$ cat src/rtl/fnd_pkg.sv
// Shared types and helpers for the BCD stopwatch: FSM states and the
// active-low 7-segment decode.
package fnd_pkg;

    typedef enum logic {
        STOP = 1'b0,
        RUN  = 1'b1
    } state_t;

    localparam logic [7:0] SEG_BLANK = 8'hFF;

    // Active-low {dp,g..a}; dp is always off.
    function automatic logic [7:0] seg7(input logic [3:0] d);
        case (d)
            4'd0:    seg7 = 8'hC0;
            4'd1:    seg7 = 8'hF9;
            4'd2:    seg7 = 8'hA4;
            4'd3:    seg7 = 8'hB0;
            4'd4:    seg7 = 8'h99;
            4'd5:    seg7 = 8'h92;
            4'd6:    seg7 = 8'h82;
            4'd7:    seg7 = 8'hF8;
            4'd8:    seg7 = 8'h80;
            4'd9:    seg7 = 8'h90;
            default: seg7 = SEG_BLANK;
        endcase
    endfunction

endpackage

$ cat src/rtl/bcd_digit_cell.sv
// One decimal digit of the stopwatch counter. carry/borrow tell the next
// digit up to step on the same tick.
module bcd_digit_cell (
    input  logic       clk,
    input  logic       rst,
    input  logic       en,
    input  logic       down,
    input  logic       clr,
    input  logic       load,
    input  logic [3:0] ld_val,
    output logic [3:0] digit,
    output logic       carry,
    output logic       borrow
);

    assign carry  = en && !down && (digit == 4'd9);
    assign borrow = en &&  down && (digit == 4'd0);

    always_ff @(posedge clk or posedge rst) begin
        if (rst)
            digit <= 4'd0;
        else if (clr)
            digit <= 4'd0;
        else if (load)
            digit <= (ld_val > 4'd9) ? 4'd9 : ld_val;
        else if (en) begin
            if (down)
                digit <= (digit == 4'd0) ? 4'd9 : digit - 4'd1;
            else
                digit <= (digit == 4'd9) ? 4'd0 : digit + 4'd1;
        end
    end

endmodule

$ cat src/rtl/bcd_stopwatch_fnd.sv
// Up/down decimal stopwatch with run/stop control, load/clear, wrap flag
// and a multiplexed active-low 7-segment display driver.
module bcd_stopwatch_fnd
    import fnd_pkg::*;
#(
    parameter int NUM_DIGITS = 4,
    parameter int TICK_DIV   = 10_000_000,
    parameter int SCAN_DIV   = 100_000,
    parameter int BLANK_LZ   = 1
) (
    input  logic                    clk,
    input  logic                    rst,
    input  logic                    i_run_tog,
    input  logic                    i_mode_tog,
    input  logic                    i_clear,
    input  logic                    i_load,
    input  logic [4*NUM_DIGITS-1:0] i_load_bcd,
    output logic [4*NUM_DIGITS-1:0] o_count_bcd,
    output logic                    o_running,
    output logic                    o_down,
    output logic                    o_wrap,
    output logic [NUM_DIGITS-1:0]   fnd_com,
    output logic [7:0]              fnd_data
);

    localparam int TW = $clog2(TICK_DIV);
    localparam int SW = $clog2(SCAN_DIV);
    localparam int IW = $clog2(NUM_DIGITS);
    localparam logic [TW-1:0] TICK_MAX = TW'(TICK_DIV - 1);
    localparam logic [SW-1:0] SCAN_MAX = SW'(SCAN_DIV - 1);
    localparam logic [IW-1:0] IDX_MAX  = IW'(NUM_DIGITS - 1);

    state_t state, state_nxt;
    logic [TW-1:0] psc;
    logic          tick;
    logic [SW-1:0] scan_cnt;
    logic [IW-1:0] scan_idx;

    logic [NUM_DIGITS-1:0][3:0] digits;
    logic [NUM_DIGITS-1:0]      en, cy, bw;

    always_ff @(posedge clk or posedge rst) begin
        if (rst) state <= STOP;
        else     state <= state_nxt;
    end

    always_comb begin
        state_nxt = state;
        if (i_run_tog) state_nxt = (state == RUN) ? STOP : RUN;
    end

    always_comb begin
        o_running = (state == RUN);
    end

    always_ff @(posedge clk or posedge rst) begin
        if (rst)             o_down <= 1'b0;
        else if (i_mode_tog) o_down <= ~o_down;
    end

    // Prescaler holds in STOP so a resume keeps the tick phase.
    assign tick = o_running && (psc == TICK_MAX);

    always_ff @(posedge clk or posedge rst) begin
        if (rst)                  psc <= '0;
        else if (i_clear || i_load) psc <= '0;
        else if (o_running)       psc <= (psc == TICK_MAX) ? '0 : psc + 1'b1;
    end

    for (genvar i = 0; i < NUM_DIGITS; i++) begin : g_dig
        if (i == 0) begin : g_first
            assign en[i] = tick;
        end else begin : g_chain
            assign en[i] = cy[i-1] | bw[i-1];
        end
        bcd_digit_cell u_cell (
            .clk    (clk),
            .rst    (rst),
            .en     (en[i]),
            .down   (o_down),
            .clr    (i_clear),
            .load   (i_load),
            .ld_val (i_load_bcd[4*i +: 4]),
            .digit  (digits[i]),
            .carry  (cy[i]),
            .borrow (bw[i])
        );
    end

    assign o_count_bcd = digits;

    // Ripple out of the top digit is exactly the all-9s/all-0s rollover.
    always_ff @(posedge clk or posedge rst) begin
        if (rst) o_wrap <= 1'b0;
        else     o_wrap <= (cy[NUM_DIGITS-1] | bw[NUM_DIGITS-1]) & ~i_clear & ~i_load;
    end

    always_ff @(posedge clk or posedge rst) begin
        if (rst) begin
            scan_cnt <= '0;
            scan_idx <= '0;
        end else if (scan_cnt == SCAN_MAX) begin
            scan_cnt <= '0;
            scan_idx <= (scan_idx == IDX_MAX) ? '0 : scan_idx + 1'b1;
        end else begin
            scan_cnt <= scan_cnt + 1'b1;
        end
    end

    logic blank;
    always_comb begin
        blank = 1'b1;
        for (int i = 0; i < NUM_DIGITS; i++)
            if (i >= int'(scan_idx) && digits[i] != 4'd0) blank = 1'b0;
        if (scan_idx == '0 || BLANK_LZ == 0) blank = 1'b0;
    end

    always_ff @(posedge clk or posedge rst) begin
        if (rst) begin
            fnd_com  <= ~NUM_DIGITS'(1);
            fnd_data <= seg7(4'd0);
        end else begin
            fnd_com  <= ~(NUM_DIGITS'(1) << scan_idx);
            fnd_data <= blank ? SEG_BLANK : seg7(digits[scan_idx]);
        end
    end

endmodule

$ cat config.mk
export PLATFORM = ihp-sg13g2
export DESIGN_NAME = bcd_stopwatch_fnd
export DESIGN_NICKNAME = d
export VERILOG_FILES = /design/src/rtl/fnd_pkg.sv /design/src/rtl/bcd_digit_cell.sv /design/src/rtl/bcd_stopwatch_fnd.sv
export SDC_FILE = /design/constraint.sdc
export NUM_CORES = 1
export LEC_CHECK = 0
export ABC_AREA = 0
export BUFFER_PORTS_ARGS = -buffer_cell sg13g2_buf_2
export CORE_ASPECT_RATIO = 0.9
export CORE_UTILIZATION = 60
export DETAILED_ROUTE_END_ITERATION = 10
export HOLD_SLACK_MARGIN = 0.15
export PLACE_DENSITY = 0.81
export SLEW_MARGIN = 10
export SYNTH_ARGS = -nofsm -noshare
export SYNTH_HDL_FRONTEND = slang
export SYNTH_SLANG_ARGS = --single-unit
$ cat constraint.sdc
create_clock -name clk -period 4.4 [get_ports clk]
set_clock_uncertainty 0.2 [all_clocks]
set_input_delay 0.44 -clock clk [delete_from_list [all_inputs] [get_ports clk]]
set_output_delay 0.44 -clock clk [all_outputs]
set_load 0.05 [all_outputs]
$ cat ihp-sg13g2_excerpts/config.mk
# From ihp-sg13g2/config.mk (excerpt)
# A value set with ?= is a default, which the design's own settings replace.
export DONT_USE_CELLS += \
sg13g2_lgcp_1 \
sg13g2_sighold \
sg13g2_slgcp_1 \
sg13g2_dfrbp_2
export IO_PLACER_V ?= Metal2
export IO_PLACER_H ?= Metal3
export MIN_ROUTING_LAYER    ?= Metal2
export MAX_ROUTING_LAYER    ?= Metal5
$ cat ihp-sg13g2_excerpts/tech.lef
# From ihp-sg13g2/lef/sg13g2_tech.lef (excerpt)
LAYER Metal2
  TYPE ROUTING ;
  DIRECTION VERTICAL ;
  PITCH 0.48 ;
  WIDTH 0.20 ;
END Metal2
LAYER Metal3
  TYPE ROUTING ;
  DIRECTION HORIZONTAL ;
  PITCH 0.42 ;
  WIDTH 0.20 ;
END Metal3
LAYER Metal4
  TYPE ROUTING ;
  DIRECTION VERTICAL ;
  PITCH 0.48 ;
  WIDTH 0.20 ;
END Metal4
LAYER Metal5
  TYPE ROUTING ;
  DIRECTION HORIZONTAL ;
  PITCH 0.42 ;
  WIDTH 0.20 ;
END Metal5
# From ihp-sg13g2/lef/sg13g2_stdcell.lef (excerpt)
SITE CoreSite
  CLASS CORE ;
  SIZE 0.48 BY 3.78 ;
END CoreSite
$ cat ihp-sg13g2_excerpts/setRC.tcl
# From ihp-sg13g2/setRC.tcl (excerpt)
# Resistance in kohm and capacitance in pF, per um of wire. Final timing uses extracted values instead.
set_layer_rc -layer Metal2 -resistance 2.53519E-03 -capacitance 1.69121E-04
set_layer_rc -layer Metal3 -resistance 1.54329E-03 -capacitance 1.82832E-04
set_layer_rc -layer Metal4 -resistance 6.31424E-04 -capacitance 1.66454E-04
set_layer_rc -layer Metal5 -resistance 6.84051E-04 -capacitance 8.57431E-05
set_wire_rc -signal -resistance 2.07259E-03 -capacitance 1.73072E-04
set_wire_rc -clock -resistance 2.48603E-03 -capacitance 1.44812E-04
$ cat ihp-sg13g2_excerpts/cells.lib
/* An excerpt, not the whole library; the values are those that the flow read. Cells: for some kinds
   of gate, the type with the most total area after synthesis of run 1. It also covers part of the
   worst setup path after layout of run 1. Some of that path's arcs have their delay table, in full.
   Other cells, attributes and tables are omitted. */
/* ihp-sg13g2/lib/sg13g2_stdcell_typ_1p20V_25C.lib */
library (sg13g2_stdcell_typ_1p20V_25C) {
  delay_model : table_lookup;
  capacitive_load_unit (1,pf);
  leakage_power_unit : "1pW";
  time_unit : "1ns";
  voltage_unit : "1V";
  nom_temperature : 25;
  nom_voltage : 1.2;
  operating_conditions (sg13g2_stdcell_typ_1p20V_25C) {
    process : 1;
    temperature : 25;
    voltage : 1.2;
  }
  lu_table_template (TIMING_DELAY_7x7ds1) {
    variable_1 : input_net_transition;
    variable_2 : total_output_net_capacitance;
  }
  cell (sg13g2_buf_1) {
    area : 7.2576;
    pin (X) {
      direction : "output";
      function : "A";
      timing () {
        related_pin : "A";
        timing_sense : positive_unate;
        timing_type : combinational;
        cell_rise (TIMING_DELAY_7x7ds1) {
          index_1 ("0.0186, 0.0966, 0.174, 0.3294, 0.6408, 1.263, 2.5074");
          index_2 ("0.001, 0.0234, 0.039, 0.0648, 0.108, 0.18, 0.3");
          values ( \
            "0.0497009, 0.115315, 0.158891, 0.230819, 0.350969, 0.551218, 0.884669", \
            "0.0829743, 0.149228, 0.192875, 0.26469, 0.385024, 0.585176, 0.91895", \
            "0.103788, 0.170779, 0.214343, 0.286279, 0.406452, 0.606907, 0.940268", \
            "0.132908, 0.202704, 0.246186, 0.317797, 0.437829, 0.63809, 0.971759", \
            "0.172056, 0.249008, 0.292117, 0.363637, 0.483223, 0.683356, 1.01661", \
            "0.224761, 0.315172, 0.358203, 0.429152, 0.5489, 0.747993, 1.08054", \
            "0.295565, 0.406667, 0.45348, 0.525325, 0.64542, 0.845755, 1.1786" \
          );
        }
      }
    }
    pin (A) {
      direction : "input";
      capacitance : 0.00226339;
    }
  }
  cell (sg13g2_dfrbpq_1) {
    area : 48.9888;
    cell_leakage_power : 510.516;
    pin (Q) {
      direction : "output";
      function : "IQ";
      timing () {
        related_pin : "CLK";
        timing_sense : non_unate;
        timing_type : rising_edge;
        cell_rise (TIMING_DELAY_7x7ds1) {
          index_1 ("0.0186, 0.0966, 0.174, 0.3294, 0.6408, 1.263, 2.5074");
          index_2 ("0.001, 0.0234, 0.039, 0.0648, 0.108, 0.18, 0.3");
          values ( \
            "0.156312, 0.221556, 0.264872, 0.336742, 0.456284, 0.655461, 0.98727", \
            "0.193883, 0.259702, 0.303134, 0.374646, 0.494267, 0.693571, 1.02603", \
            "0.219552, 0.28525, 0.328671, 0.400172, 0.519756, 0.718981, 1.05283", \
            "0.258003, 0.323679, 0.367198, 0.438686, 0.558207, 0.75734, 1.0894", \
            "0.313349, 0.378983, 0.422406, 0.494019, 0.613563, 0.812697, 1.14462", \
            "0.389671, 0.455303, 0.498808, 0.570266, 0.689911, 0.889149, 1.22102", \
            "0.492522, 0.55849, 0.601935, 0.673454, 0.793027, 0.992345, 1.32417" \
          );
        }
      }
    }
    pin (CLK) {
      direction : "input";
      capacitance : 0.00276968;
    }
    pin (D) {
      direction : "input";
      capacitance : 0.00141962;
    }
    pin (RESET_B) {
      direction : "input";
      capacitance : 0.00508666;
    }
    ff (IQ,IQN) {
      clear : "RESET_B'";
      clocked_on : "CLK";
      next_state : "D";
    }
  }
  cell (sg13g2_nor2_1) {
    area : 7.2576;
    cell_leakage_power : 82.9235;
    pin (Y) {
      direction : "output";
      function : "!(A+B)";
    }
    pin (A) {
      direction : "input";
      capacitance : 0.00304068;
    }
    pin (B) {
      direction : "input";
      capacitance : 0.00291906;
    }
  }
  cell (sg13g2_xor2_1) {
    area : 14.5152;
    cell_leakage_power : 184.817;
    pin (X) {
      direction : "output";
      function : "(A^B)";
    }
    pin (A) {
      direction : "input";
      capacitance : 0.00574527;
    }
    pin (B) {
      direction : "input";
      capacitance : 0.00513561;
    }
  }
}
-- Word-level counts from Yosys, hierarchy flattened
Memories as Yosys holds them, arrays and structs flattened.
Index checks and enable logic that the tools add are counted.
- register bits after elaboration: 74
- memory bits (read-only): 112
- bits of input ports: 22
- memories: 1
- memories (memory ; depth ; bits a word ; rd ports ; clocked after Yosys merged registers in ; wr ports ; line ; source):
    (name not given) ; 16 ; 7 ; 1 ; 0 ; 0 ; fnd_pkg.sv:14 ; case (d)
- $add $sub $neg: 11
- $lt $le $gt $ge: 8
- equal/unequal tests: 7
- shifts and indexed selects: 1
- mux-type cells: 42
- bitwise gates (word level): 10
- reduce and logical (&&, ||, !) cells: 36
- operators by type and width (operator ; number):
    $mux 4 ; 29
    $mux 24 ; 3
    $add 24x1->24 const B ; 1
    $eq 24x24->1 const B ; 1
    $logic_and 1x1->1 ; 20
    $add 17x1->17 const B ; 1
    $eq 17x17->1 const B ; 1
    $mux 17 ; 1
    $add 4x1->4 const B ; 4
    $eq 4x4->1 const B ; 4
    $gt 4x4->1 const B ; 4
    $logic_not 4->1 ; 4
    $reduce_bool 4->1 ; 4
    $sub 4x1->4 const B ; 4
    $reduce_bool 3->1 ; 4
    $bmux 4 s2 ; 1
    $mux 8 ; 1
    $mux 1 ; 6
    $ge 1x2->1 const A ; 2
    $not 4->4 ; 1
    $or 1x1->1 ; 4
    $shl 1x2->4 const A ; 1
    $lt 2x3->1 const B ; 1
    $not 1->1 ; 3
    9 further kinds ; 10

-- Longest topological paths before layout
Gate-level depths: netlist of run 1.
- depth after elaboration: 16
- depth in mapped cells: 8
- gate-level depth less buffers: 5

-- Cells and area by module
Synthesis of run 1 repeated with hierarchy kept, for this count alone.
- cells, all modules: 512
- area total of the unflattened synthesis: 8039.3 µm²
- by module, submodules not included (module ; times used ; cells each ; area an instance (µm²) ; sequential area each (µm²)):
    bcd_stopwatch_fnd ; 1 ; 304 ; 5267.2 ; 2792.4
    bcd_digit_cell ; 4 ; 52 ; 693.0 ; 196.0

-- Worst setup path before layout of run 1
No wires, ideal clock.
- path type: register -> register
- start: reg g_dig[0].u_cell.digit[1]
- end: reg g_dig[2].u_cell.digit[0]
- setup time: 0.139 ns
- arrival: 1.189 ns
- data required time: 4.061 ns
- path slack: 2.871 ns
- cell stages (with the launch flop): 7
- path buffers: 1
- period minus slack after synthesis: 1.529 ns
- cell sequence: dfrbpq_1 buf_4 nor4_1 nand3_1 a21oi_1 a21oi_1 nor4_1
- word-level cells in the longest chain between the ends: 7
- elaborated cells between the ends (all ways): 11
- those cells by class: eq/ne: 1; bitwise: 2; reduce/logical: 8
- RTL lines (what ; line ; source):
    start: declaration ; bcd_digit_cell.sv:11 ; output logic [3:0] digit,
    start signal: assignment ; bcd_digit_cell.sv:25 ; digit <= (ld_val > 4'd9) ? 4'd9 : ld_val;
    start signal: assignment ; bcd_digit_cell.sv:28 ; digit <= (digit == 4'd0) ? 4'd9 : digit - 4'd1;
    start signal: assignment ; bcd_digit_cell.sv:30 ; digit <= (digit == 4'd9) ? 4'd0 : digit + 4'd1;
    $eq 4x4->1 / $logic_not 4->1 (equally long branches) ; bcd_digit_cell.sv:16, bcd_digit_cell.sv:17 ;
    $logic_and 1x1->1 (on tied branches) ; bcd_digit_cell.sv:16, bcd_digit_cell.sv:17 ;
    $or 1x1->1 * ; bcd_stopwatch_fnd.sv:74 ; assign en[i] = cy[i-1] | bw[i-1];
    $logic_and 1x1->1 (on tied branches) (2 in series) ; bcd_digit_cell.sv:16, bcd_digit_cell.sv:17 ;
    $or 1x1->1 * ; bcd_stopwatch_fnd.sv:74 ;
    $reduce_bool 3->1 (no source line) * ; -- ;
    end signal: assignment ; bcd_digit_cell.sv:25 ;
    end signal: assignment ; bcd_digit_cell.sv:28 ;
    end signal: assignment ; bcd_digit_cell.sv:30 ;
    end: declaration ; bcd_digit_cell.sv:11 ;
Every way passes the cells marked *; elsewhere a longest branch is shown, timed or not.
A chain may end at the register's enable or synchronous reset.

-- Worst setup path in the final report of run 1
- start: reg psc[9]
- end: reg g_dig[0].u_cell.digit[0]
- word-level cells in the longest chain between the ends: 3
- RTL lines (what ; line ; source):
    start: declaration ; bcd_stopwatch_fnd.sv:34 ; logic [TW-1:0] psc;
    start signal: assignment ; bcd_stopwatch_fnd.sv:67 ; else if (o_running) psc <= (psc == TICK_MAX) ? '0 : psc + 1'b1;
    $eq 24x24->1 ; bcd_stopwatch_fnd.sv:62 ; assign tick = o_running && (psc == TICK_MAX);
    $logic_and 1x1->1 ; bcd_stopwatch_fnd.sv:62 ;
    $reduce_bool 3->1 (no source line) ; -- ;
No other way between the ends.

-- Cells and area after synthesis of run 1, for the excerpt's cell types
- instances and area (cell type ; number ; total area (µm²)):
    dfrbpq_1 ; 73 ; 3576.2
    xor2_1 ; 25 ; 362.9
    nor2_1 ; 49 ; 355.6
    buf_1 ; 34 ; 246.8
    other types (34) ; 389 ; 4259.9
    all cells ; 570 ; 8801.4

-- Cell delays on the worst setup path of the routed design of run 1
With extracted wires. A load is pins plus wire; the timer also models wire resistance, so a delay can differ from the table's value at that load.
- path type: register -> register
- launch clock arrival: 0.3383 ns
- arc by arc (cell type ; pins ; transitions ; input wire delay (ns) ; input slew (ns) ; load (pF) ; arc delay (ns) ; output arrival (ns)):
    dfrbpq_1 ; CLK to Q ; rise to rise ; 0.0000 ; 0.0347 ; 0.0266 ; 0.2381 ; 0.5764
    nand2_1 ; A to Y ; rise to fall ; 0.0004 ; 0.1138 ; 0.0094 ; 0.1000 ; 0.6768
    nor4_1 ; A to Y ; fall to rise ; 0.0001 ; 0.0778 ; 0.0144 ; 0.2943 ; 0.9712
    and4_1 ; C to X ; rise to rise ; 0.0002 ; 0.2883 ; 0.0340 ; 0.3282 ; 1.2996
    buf_1 ; A to X ; rise to rise ; 0.0010 ; 0.1560 ; 0.0585 ; 0.2627 ; 1.5633
    xnor2_1 ; B to Y ; rise to fall ; 0.0009 ; 0.2426 ; 0.0040 ; 0.1101 ; 1.6743
    a221oi_1 ; A2 to Y ; fall to rise ; 0.0000 ; 0.0588 ; 0.0039 ; 0.1605 ; 1.8348
    dlygate4sd3_1 ; A to X ; rise to rise ; 0.0000 ; 0.1185 ; 0.0031 ; 0.4015 ; 2.2363
- arrival: 2.2364 ns
- data required time: 4.4173 ns
- path slack: 2.1810 ns

==> run summary, run 1 <==
CORE AREA = 14400 µm²
Pleak = 335 nW
Antenna diode instance count = 0
Final setup fails = 0
Port-buffer cells = 51
Peak VDD IR = 1.48 mV
Net Count, Synth = 592
Most numerous cell in the Yosys netlist = dfrbpq_1
Net Sw Frac = 24.3%
CP required = 4.42 ns
Die footprint = 24400 µm²
CP Class = reg2reg
Placed insts = 625
CTS tree = done
Later-pin clock latency in the skew report = 0.34 ns
Post-route setup TNS = 0 ns
Grt ovf = 0
Part of the power in the clock network = 26.4%
Via count = 4476
Final cell count without fillers = 685
Mapped Area = 8800 µm²
H-tree depth = 4
Clock root cell = buf_4
Row cnt = 30
Placer Congestion = 0.521
CTS clk-pin slew, worst paths = 0.03 ns
Post-route cell area = 10100 µm²
Pins Over Slew Limit = 0
RSZ-0062 raised after global routing = no
CP Capture Type = register
Initial DRT Pass Iterations = 5
Worst Path Buf+Inv = 2
Worst Path Max Fanout = 8
Critical Path Source Type = register
Commonest cells post-synth = 73 x dfrbpq_1, 49 x nor2_1, 39 x nand2_1
Cell Int Power = 0.00133 W
Drt total wl = 17100 µm
Metal4 wire length = 694 µm
Vias in the first global route = 4473
Gr usage total = 9.88%
DR vias/cell = 6.53
Combinational share of power = 19.2%
Clk buf depth = 2
Placed Area = 9100 µm²
Initial Utilization = 61.0%
Max-fanout violation count = 1
Final core utilization = 70.2%
CP max stage delay = 0.40 ns
Num CTS Buffers = 17
Starting DRT DRC Count = 325
Post-detail-place hpwl = 12600 µm
Power Density = 174 nW/µm²
Tap cells = 0
CP max stage cell = dlygate4sd3_1
Sequential Power Share = 54.4%
# IOs = 53
Worst hold slack = 0.153 ns
Psw = 0.000429 W
YS warnings = 1
Residual DRC = 0
Post-synth top flop = dfrbpq_1
Avg Cell Area, Syn = 15.4 µm²
Die X = 163 µm
Top cell type by total area after synthesis = dfrbpq_1
Num Clock Sinks = 73
Run status = finished with violations
Failing checks = max-fanout violations
Cells after Synth = 570
Period utilization = 50.4%
Worst path top cell family by delay = simple AND/OR/NAND/NOR gates
Seq/Total Area, Yosys = 40.6%
Top cells by area, synth = dfrbpq_1 41%, xor2_1 4.1%, nor2_1 4.0%
Initial antenna violation count = 0
Tmin final = 2.22 ns
Rel. slew slack = 84.7%
Post-cts sizing count = 0
Slew @ Worst Pin = 0.384 ns
Fmax = 451 MHz
Share of the synthesized area in the top cell type = 40.6%
WP data arrival = 2.24 ns
# Max-Cap Violations = 0
Share of cells above drive strength 1 = 13.3%
Crit path cell chain = nand2_1 > nor4_1 > and4_1 > buf_1 > xnor2_1 > a221oi_1 > dlygate4sd3_1
Drt wl/cell = 25.0 µm
Min-delay worst type = reg2reg
Area growth, synth to finish = 15.0%
FF+latch count, synth = 73
Final nets = 702
Pin count of the biggest net entering global routing = 17
Synth unique cells = 38
First-pass GRT wire length = 27700 µm
Final hold violation count = 0
Height of the die = 150 µm
Metal3 Wirelength = 7310 µm
Final ANT Viol Nets = 0
Wl on Metal2 = 9070 µm
[tightest hold or removal path, stage by stage, from the launching register on]
cell and delay, ns:
dfrbpq_1 0.19, xnor2_1 0.10, nor2_1 0.03
[logic make-up after synthesis]
logic type	synth area share, %
AO/OA/AOI/OAI	10.3
buffers and inverters	8.23
flip-flops	40.6
XOR/XNOR	6.76
other	0.0825
AND/OR/NAND/NOR	31.0
multiplexers	2.97
[area by class of cell]
type / count / area [µm²]
Inverter: 27 / 147
Timing Repair Buffer: 144 / 1460
Clock inverter: 7 / 38.1
Tie cell: 1 / 7.26
Sequential cell: 73 / 3580
Fill cell: 659 / 4310
Clock buffer: 17 / 392
Multi-Input combinational cell: 416 / 4490
[sequential cells by signal, indices dropped and copies added, names as in the netlist, 2 cells and up]
name	cells
psc	24
scan_cnt	17
g_dig.u_cell.digit	16
scan_idx	2
fnd_data	7
fnd_com	4
[through the flow]
step           setup slack, ns  total power [W]
2_1_floorplan             2.28          0.00122
3_3_place_gp              2.55          0.00128
3_5_place_dp              2.50          0.00130
4_1_cts                   2.24          0.00176
5_1_grt                   2.07          0.00183
6_report                  2.18          0.00176
[layer usage]
layer | share of wire, % | vias to the layer above | track usage [%]
Metal1 | - | 2258 | -
Metal2 | 53 | 2063 | 26.1
Metal3 | 43 | 145 | 14.6
Metal4 | 4.1 | 10 | 0.230
Metal5 | 0.29 | - | 0
[power by group through the flow]
stage | logic (W) | clock network, W | registers, W
2_1_floorplan | 0.000223 | 0 | 0.00100
3_3_place_gp | 0.000315 | 0 | 0.000966
3_5_place_dp | 0.000328 | 0 | 0.000968
4_1_cts | 0.000337 | 0.000467 | 0.000959
5_1_grt | 0.000370 | 0.000500 | 0.000962
6_report | 0.000338 | 0.000466 | 0.000959
[final timing paths]
kind	start	endpoint	slack, ns	cells after the start
worst max-delay path	psc[9]	g_dig[0].u_cell.digit[0]	2.18	7
worst min-delay path	psc[4]	psc[4]	0.15	2
worst max register to register	psc[9]	g_dig[0].u_cell.digit[0]	2.18	7
worst min register to register	psc[4]	psc[4]	0.15	2
max in group asynchronous	rst	psc[20]	2.97	5
min in group asynchronous	rst	g_dig[1].u_cell.digit[0]	0.28	2
[layout by cell type, fill, tap and decap left out, types with 18 or more instances in the layout]
cell | Yosys | final
dfrbpq_1 | 73 | 73
buf_1 | 34 | 57
buf_2 | 8 | 51
nor2_1 | 49 | 49
nand2_1 | 39 | 39
dlygate4sd3_1 | 0 | 36
nand3_1 | 34 | 34
inv_1 | 27 | 34
o21ai_1 | 31 | 31
a21oi_1 | 27 | 27
xor2_1 | 25 | 25
nand4_1 | 21 | 21
nand2b_1 | 18 | 18
[what timing repair did]
action / in CTS / in global routing
hold buffers: 36 / 0
setup buffers: 0 / 0
hold endpoints to repair: 30 / 0
No activity file was read; power rests on OpenSTA's default activity.
==> run 2, diff against run 1 <==
- CORE_UTILIZATION: 60 -> 54
- PLACE_DENSITY: 0.81 -> 0.77
- clock period: 4.4 -> 1.9 ns (I/O delays scaled with it)
==> run 2 against run 1 <==
Against the previous run:
- critical path type unchanged
- total power is 130% higher
- the flow still finishes with violations (max-fanout violations)
- worst hold slack worse by 0.0065 ns
- routed wire length up 3.2%
- cell count increased by 4.1%
==> run summary, run 2 (synthesis results as in run 1) <==
Final setup fails = 0
WP data arrival = 1.86 ns
DR vias/cell = 6.46
Height of the die = 156 µm
Post-detail-place hpwl = 12700 µm
Grt ovf = 0
Peak VDD IR = 9.60 mV
Die X = 170 µm
Area growth, synth to finish = 19.7%
Share of cells above drive strength 1 = 14.2%
Wl on Metal2 = 9130 µm
Final nets = 730
Drt total wl = 17700 µm
Worst Setup EP = g_dig[0].u_cell.digit[2]
Most flops, register = psc
Gr usage total = 9.40%
Pin count of the biggest net entering global routing = 17
Residual DRC = 0
CP Class = reg2reg
Antenna diode instance count = 0
CTS clk-pin slew, worst paths = 0.03 ns
Later-pin clock latency in the skew report = 0.33 ns
Initial DRT Pass Iterations = 5
CP max stage cell = dlygate4sd3_1
Failing checks = max-fanout violations
Final ANT Viol Nets = 0
Initial Utilization = 56.1%
Placer Congestion = 0.515
Drt wl/cell = 24.8 µm
Port-buffer cells = 51
Initial antenna violation count = 0
Die footprint = 26500 µm²
RSZ-0062 raised after global routing = yes
Max reg flops = 24
Vias in the first global route = 4619
Pins Over Slew Limit = 0
First-pass GRT wire length = 28900 µm
CP max stage delay = 0.39 ns
Fmax = 542 MHz
Metal3 Wirelength = 7600 µm
Period utilization = 97.2%
Worst hold slack = 0.146 ns
Layout fillers = 770
Run status = finished with violations
Final hold violation count = 0
H-tree depth = 4
Rel. slew slack = 86.8%
Reg2Reg Depth = 6
Top Registers = psc (24), scan_cnt (17), g_dig.u_cell.digit (16)
Clock root cell = buf_4
R2R Path End = g_dig[0].u_cell.digit[2]
Tmin final = 1.85 ns
FF-to-FF setup slack = 0.05 ns
Worst r2r src = psc[2]
Critical Path Source Type = register
Starting DRT DRC Count = 349
Metal4 wire length = 910 µm
Commonest non-fill, non-tap cell in the layout = dfrbpq_1
Row cnt = 31
Num CTS Buffers = 17
Tot Pwr = 0.00413 W
Via count = 4607
CORE AREA = 15700 µm²
CTS tree = done
Max-fanout violation count = 1
Pleak = 388 nW
CP Capture Type = register
Power Density = 391 nW/µm²
# IOs = 53
# Max-Cap Violations = 0
Slew @ Worst Pin = 0.331 ns
Tap cells = 0
CP startpoint = psc[2]
Min-delay worst type = reg2reg
Most frequent cells in the layout = 73 x dfrbpq_1, 60 x buf_1, 56 x buf_2
Num Clock Sinks = 73
Crit path cell chain = nand4_1 > nor2_2 > and4_2 > and3_1 > o21ai_1 > dlygate4sd3_1
Worst Path Max Fanout = 7
CP required = 1.91 ns
Clk buf depth = 2
[run 2: cell count changes in the layout (fill, tap and decap cells not counted), moves of 2 or more]
cell           delta
buf_1             +3
buf_2             +5
buf_8             +2
dlygate4sd3_1    +17
[run 2: power breakdown]
| group | internal (W) | switching (W) |
|---|---|---|
| combinational | 0.000332 | 0.000506 |
| sequential | 0.00216 | 0.0000635 |
| clock | 0.000645 | 0.000415 |
| total | 0.00314 | 0.000985 |
[run 2: through the flow]
step / std cells / TNS (ns) / cell area (µm²) / setup slack [ns] / util [%]
3_5_place_dp: 633 / 0 / 9200 / 0.221 / 58.6
6_report: 713 / 0 / 10500 / 0.0540 / 67.2
3_3_place_gp: 633 / 0 / 9200 / 0.270 / 58.6
5_1_grt: 713 / -0.0201 / 10500 / -0.0201 / 67.2
2_1_floorplan: 570 / 0 / 8800 / 0.0310 / -
4_1_cts: 710 / 0 / 10500 / 0.0115 / 66.9
[run 2: how the worst min path moves through the flow]
stage / from / to / depth (start not counted) / slack (ns)
after floorplan: i_mode_tog / o_down / 1 / 0.06
after global placement: scan_cnt[3] / scan_cnt[3] / 1 / 0.08
after detailed placement: scan_cnt[13] / scan_cnt[13] / 1 / 0.09
after CTS: o_running / o_running / 1 / 0.15
after global routing: o_running / o_running / 1 / 0.18
final: psc[23] / psc[23] / 2 / 0.15
[run 2: layout make-up]
class	instances	area (µm²)	area share (%)
Multi-Input combinational cell	416	4510	42.8
Sequential cell	73	3580	33.9
Timing Repair Buffer	172	1870	17.8
Clock buffer	17	392	3.72
Inverter	27	147	1.39
Clock inverter	7	38.1	0.362
Tie cell	1	7.26	0.0689
[run 2: repair_timing]
item | in CTS | in global routing
setup endpoints to repair | 0 | 3
hold buffers | 53 | 0
gates resized for setup | 0 | 5
setup buffers | 0 | 3
hold endpoints to repair | 43 | 0
[run 2: worst max-delay path: cells and delay by family (launching register included)]
kind,cells,cell delay [ns]
simple gates,4,0.85
buf+inv,1,0.39
compound gates,1,0.08
flops,1,0.21
[run 2: per-layer routing]
metal	part of all wire (%)	vias to the layer above	GRT usage, %
Metal4	5.1	3	0.348
Metal3	43	163	14.1
Metal1	-	2321	-
Metal5	0.20	-	0
Metal2	52	2120	24.4
==> run 3, diff against run 2 <==
- REMOVE_ABC_BUFFERS: not set -> 1
==> run 3 against run 2 <==
Against the previous run:
- the run still ends with max-fanout violations unresolved
- non-clock buffer count down 12
- fmax up 6.5%
- core utilization down 1.3 points
- sequential power about the same
- design area down 2.0%
- routed wire length up 1.0%
- sequential share of layout area up 0.68 points
- worst hold slack about the same
- global-route usage down 0.091 points
- via count up 1.2%
- critical path type unchanged
==> run summary, run 3 (synthesis results as in run 1) <==
Final nets = 718
Critical Path Source Type = register
Vias in the first global route = 4510
Num CTS Buffers = 17
Metal3 Wirelength = 7490 µm
CP max stage delay = 0.37 ns
CORE AREA = 15700 µm²
Share of cells above drive strength 1 = 13.4%
Power Density = 397 nW/µm²
CTS clk-pin slew, worst paths = 0.03 ns
Post-detail-place hpwl = 13000 µm
Clock root cell = buf_4
Num Clock Sinks = 73
Wl on Metal2 = 9350 µm
Clk buf depth = 2
WP data arrival = 1.75 ns
CP Capture Type = register
Die footprint = 26500 µm²
Max-fanout violation count = 1
First-pass GRT wire length = 28700 µm
Drt total wl = 17900 µm
Post-cts sizing count = 0
Die X = 170 µm
Residual DRC = 0
Height of the die = 156 µm
Fmax = 577 MHz
Starting DRT DRC Count = 323
Most frequent cells in the layout = 73 x dfrbpq_1, 60 x buf_1, 54 x buf_2
Metal4 wire length = 985 µm
H-tree depth = 4
Final setup fails = 0
Worst Path Max Fanout = 8
Antenna diode instance count = 0
Drt wl/cell = 25.5 µm
Row cnt = 31
Final WS setup = 0.167 ns
Final core utilization = 65.8%
# Max-Cap Violations = 0
Layout fillers = 751
CTS tree = done
DR vias/cell = 6.65
# IOs = 53
Rel. slew slack = 84.9%
Tmin final = 1.73 ns
Via count = 4663
Min-delay worst type = reg2reg
Commonest non-fill, non-tap cell in the layout = dfrbpq_1
Peak VDD IR = 2.88 mV
Initial antenna violation count = 0
Run status = finished with violations
Area of the multi-input gates = 4490 µm²
Final ANT Viol Nets = 0
Final cell count without fillers = 701
Port-buffer cells = 51
Max reg flops = 24
Crit path cell chain = nand2_1 > nor4_1 > and4_1 > buf_2 > a21oi_1 > mux2_1
Top sig layer = Metal5
Final hold violation count = 0
Grt ovf = 0
Placer Congestion = 0.523
CP Class = reg2reg
Placed insts = 630
Slew @ Worst Pin = 0.380 ns
Initial DRT Pass Iterations = 5
Area growth, synth to finish = 17.4%
Later-pin clock latency in the skew report = 0.33 ns
Failing checks = max-fanout violations
Initial Utilization = 56.1%
Period utilization = 91.2%
Pins Over Slew Limit = 0
CP required = 1.92 ns
Pleak = 403 nW
Tap cells = 0
Top Registers = psc (24), scan_cnt (17), g_dig.u_cell.digit (16)
Most flops, register = psc
Pre-CTS setup slack = 0.134 ns
Pin count of the biggest net entering global routing = 17
Gr usage total = 9.31%
Seq. cell area = 3580 µm²
RSZ-0062 raised after global routing = no
CP max stage cell = and4_1
run 3: changes by cell type in the layout (fill, tap and decap cells not counted), sizes merged:
cell	previous run	this run
dlygate4sd3	53	46
buf	136	131
run 3: final cells by class:
class	count	share of cell area, %
Sequential cell	73	34.6
Multi-Input combinational cell	416	43.5
Clock buffer	17	3.79
Inverter	27	1.42
Clock inverter	7	0.369
Timing Repair Buffer	160	16.2
Tie cell	1	0.0702
run 3: timing repair:
action / 4_1_cts / 5_1_grt
hold endpoints to repair: 36 / 0
endpoints found under the setup margin: 0 / 1
hold buffers: 46 / 0
setup buffers: 0 / 1
run 3: power by group:
group	switching (W)	internal, W	total, W
Clock	0.000412	0.000645	0.00106
Sequential	0.0000609	0.00216	0.00222
Combinational	0.000514	0.000301	0.000815
run 3: worst max-delay path, delay by kind of cell (launching register included):
family                 cells  cell delay (ns)
AND/OR/NAND/NOR            3             0.75
flip-flops                 1             0.25
buffers and inverters      1             0.19
multiplexers               1             0.14
AO/OA/AOI/OAI              1             0.10
run 3: worst paths after layout:
kind,cells after the start,end,from,slack (ns)
setup reg to reg,6,g_dig[3].u_cell.digit[1],psc[9],0.17
hold reg to reg,1,o_running,o_running,0.15
hold / removal,1,o_running,o_running,0.15
min in group asynchronous,3,fnd_com[0],rst,0.41
setup / recovery,6,g_dig[3].u_cell.digit[1],psc[9],0.17
max in group asynchronous,5,g_dig[0].u_cell.digit[3],rst,0.60
run 3: stage by stage:
step           total power [W]  cell area, µm²  TNS (ns)  hold slack (ns)
2_1_floorplan          0.00276            8220     -2.18           0.0458
3_3_place_gp           0.00298            9140         0           0.0813
3_5_place_dp           0.00301            9140         0           0.0939
4_1_cts                0.00409           10300         0            0.150
5_1_grt                0.00424           10300         0            0.151
6_report               0.00410           10300         0            0.146
run 3: layer usage:
| layer | vias to the layer above | global-route usage, % |
|---|---|---|
| Metal2 | 2176 | 24.5 |
| Metal1 | 2298 | - |
| Metal3 | 187 | 13.8 |
| Metal4 | 2 | 0.226 |
| Metal5 | - | 0 |
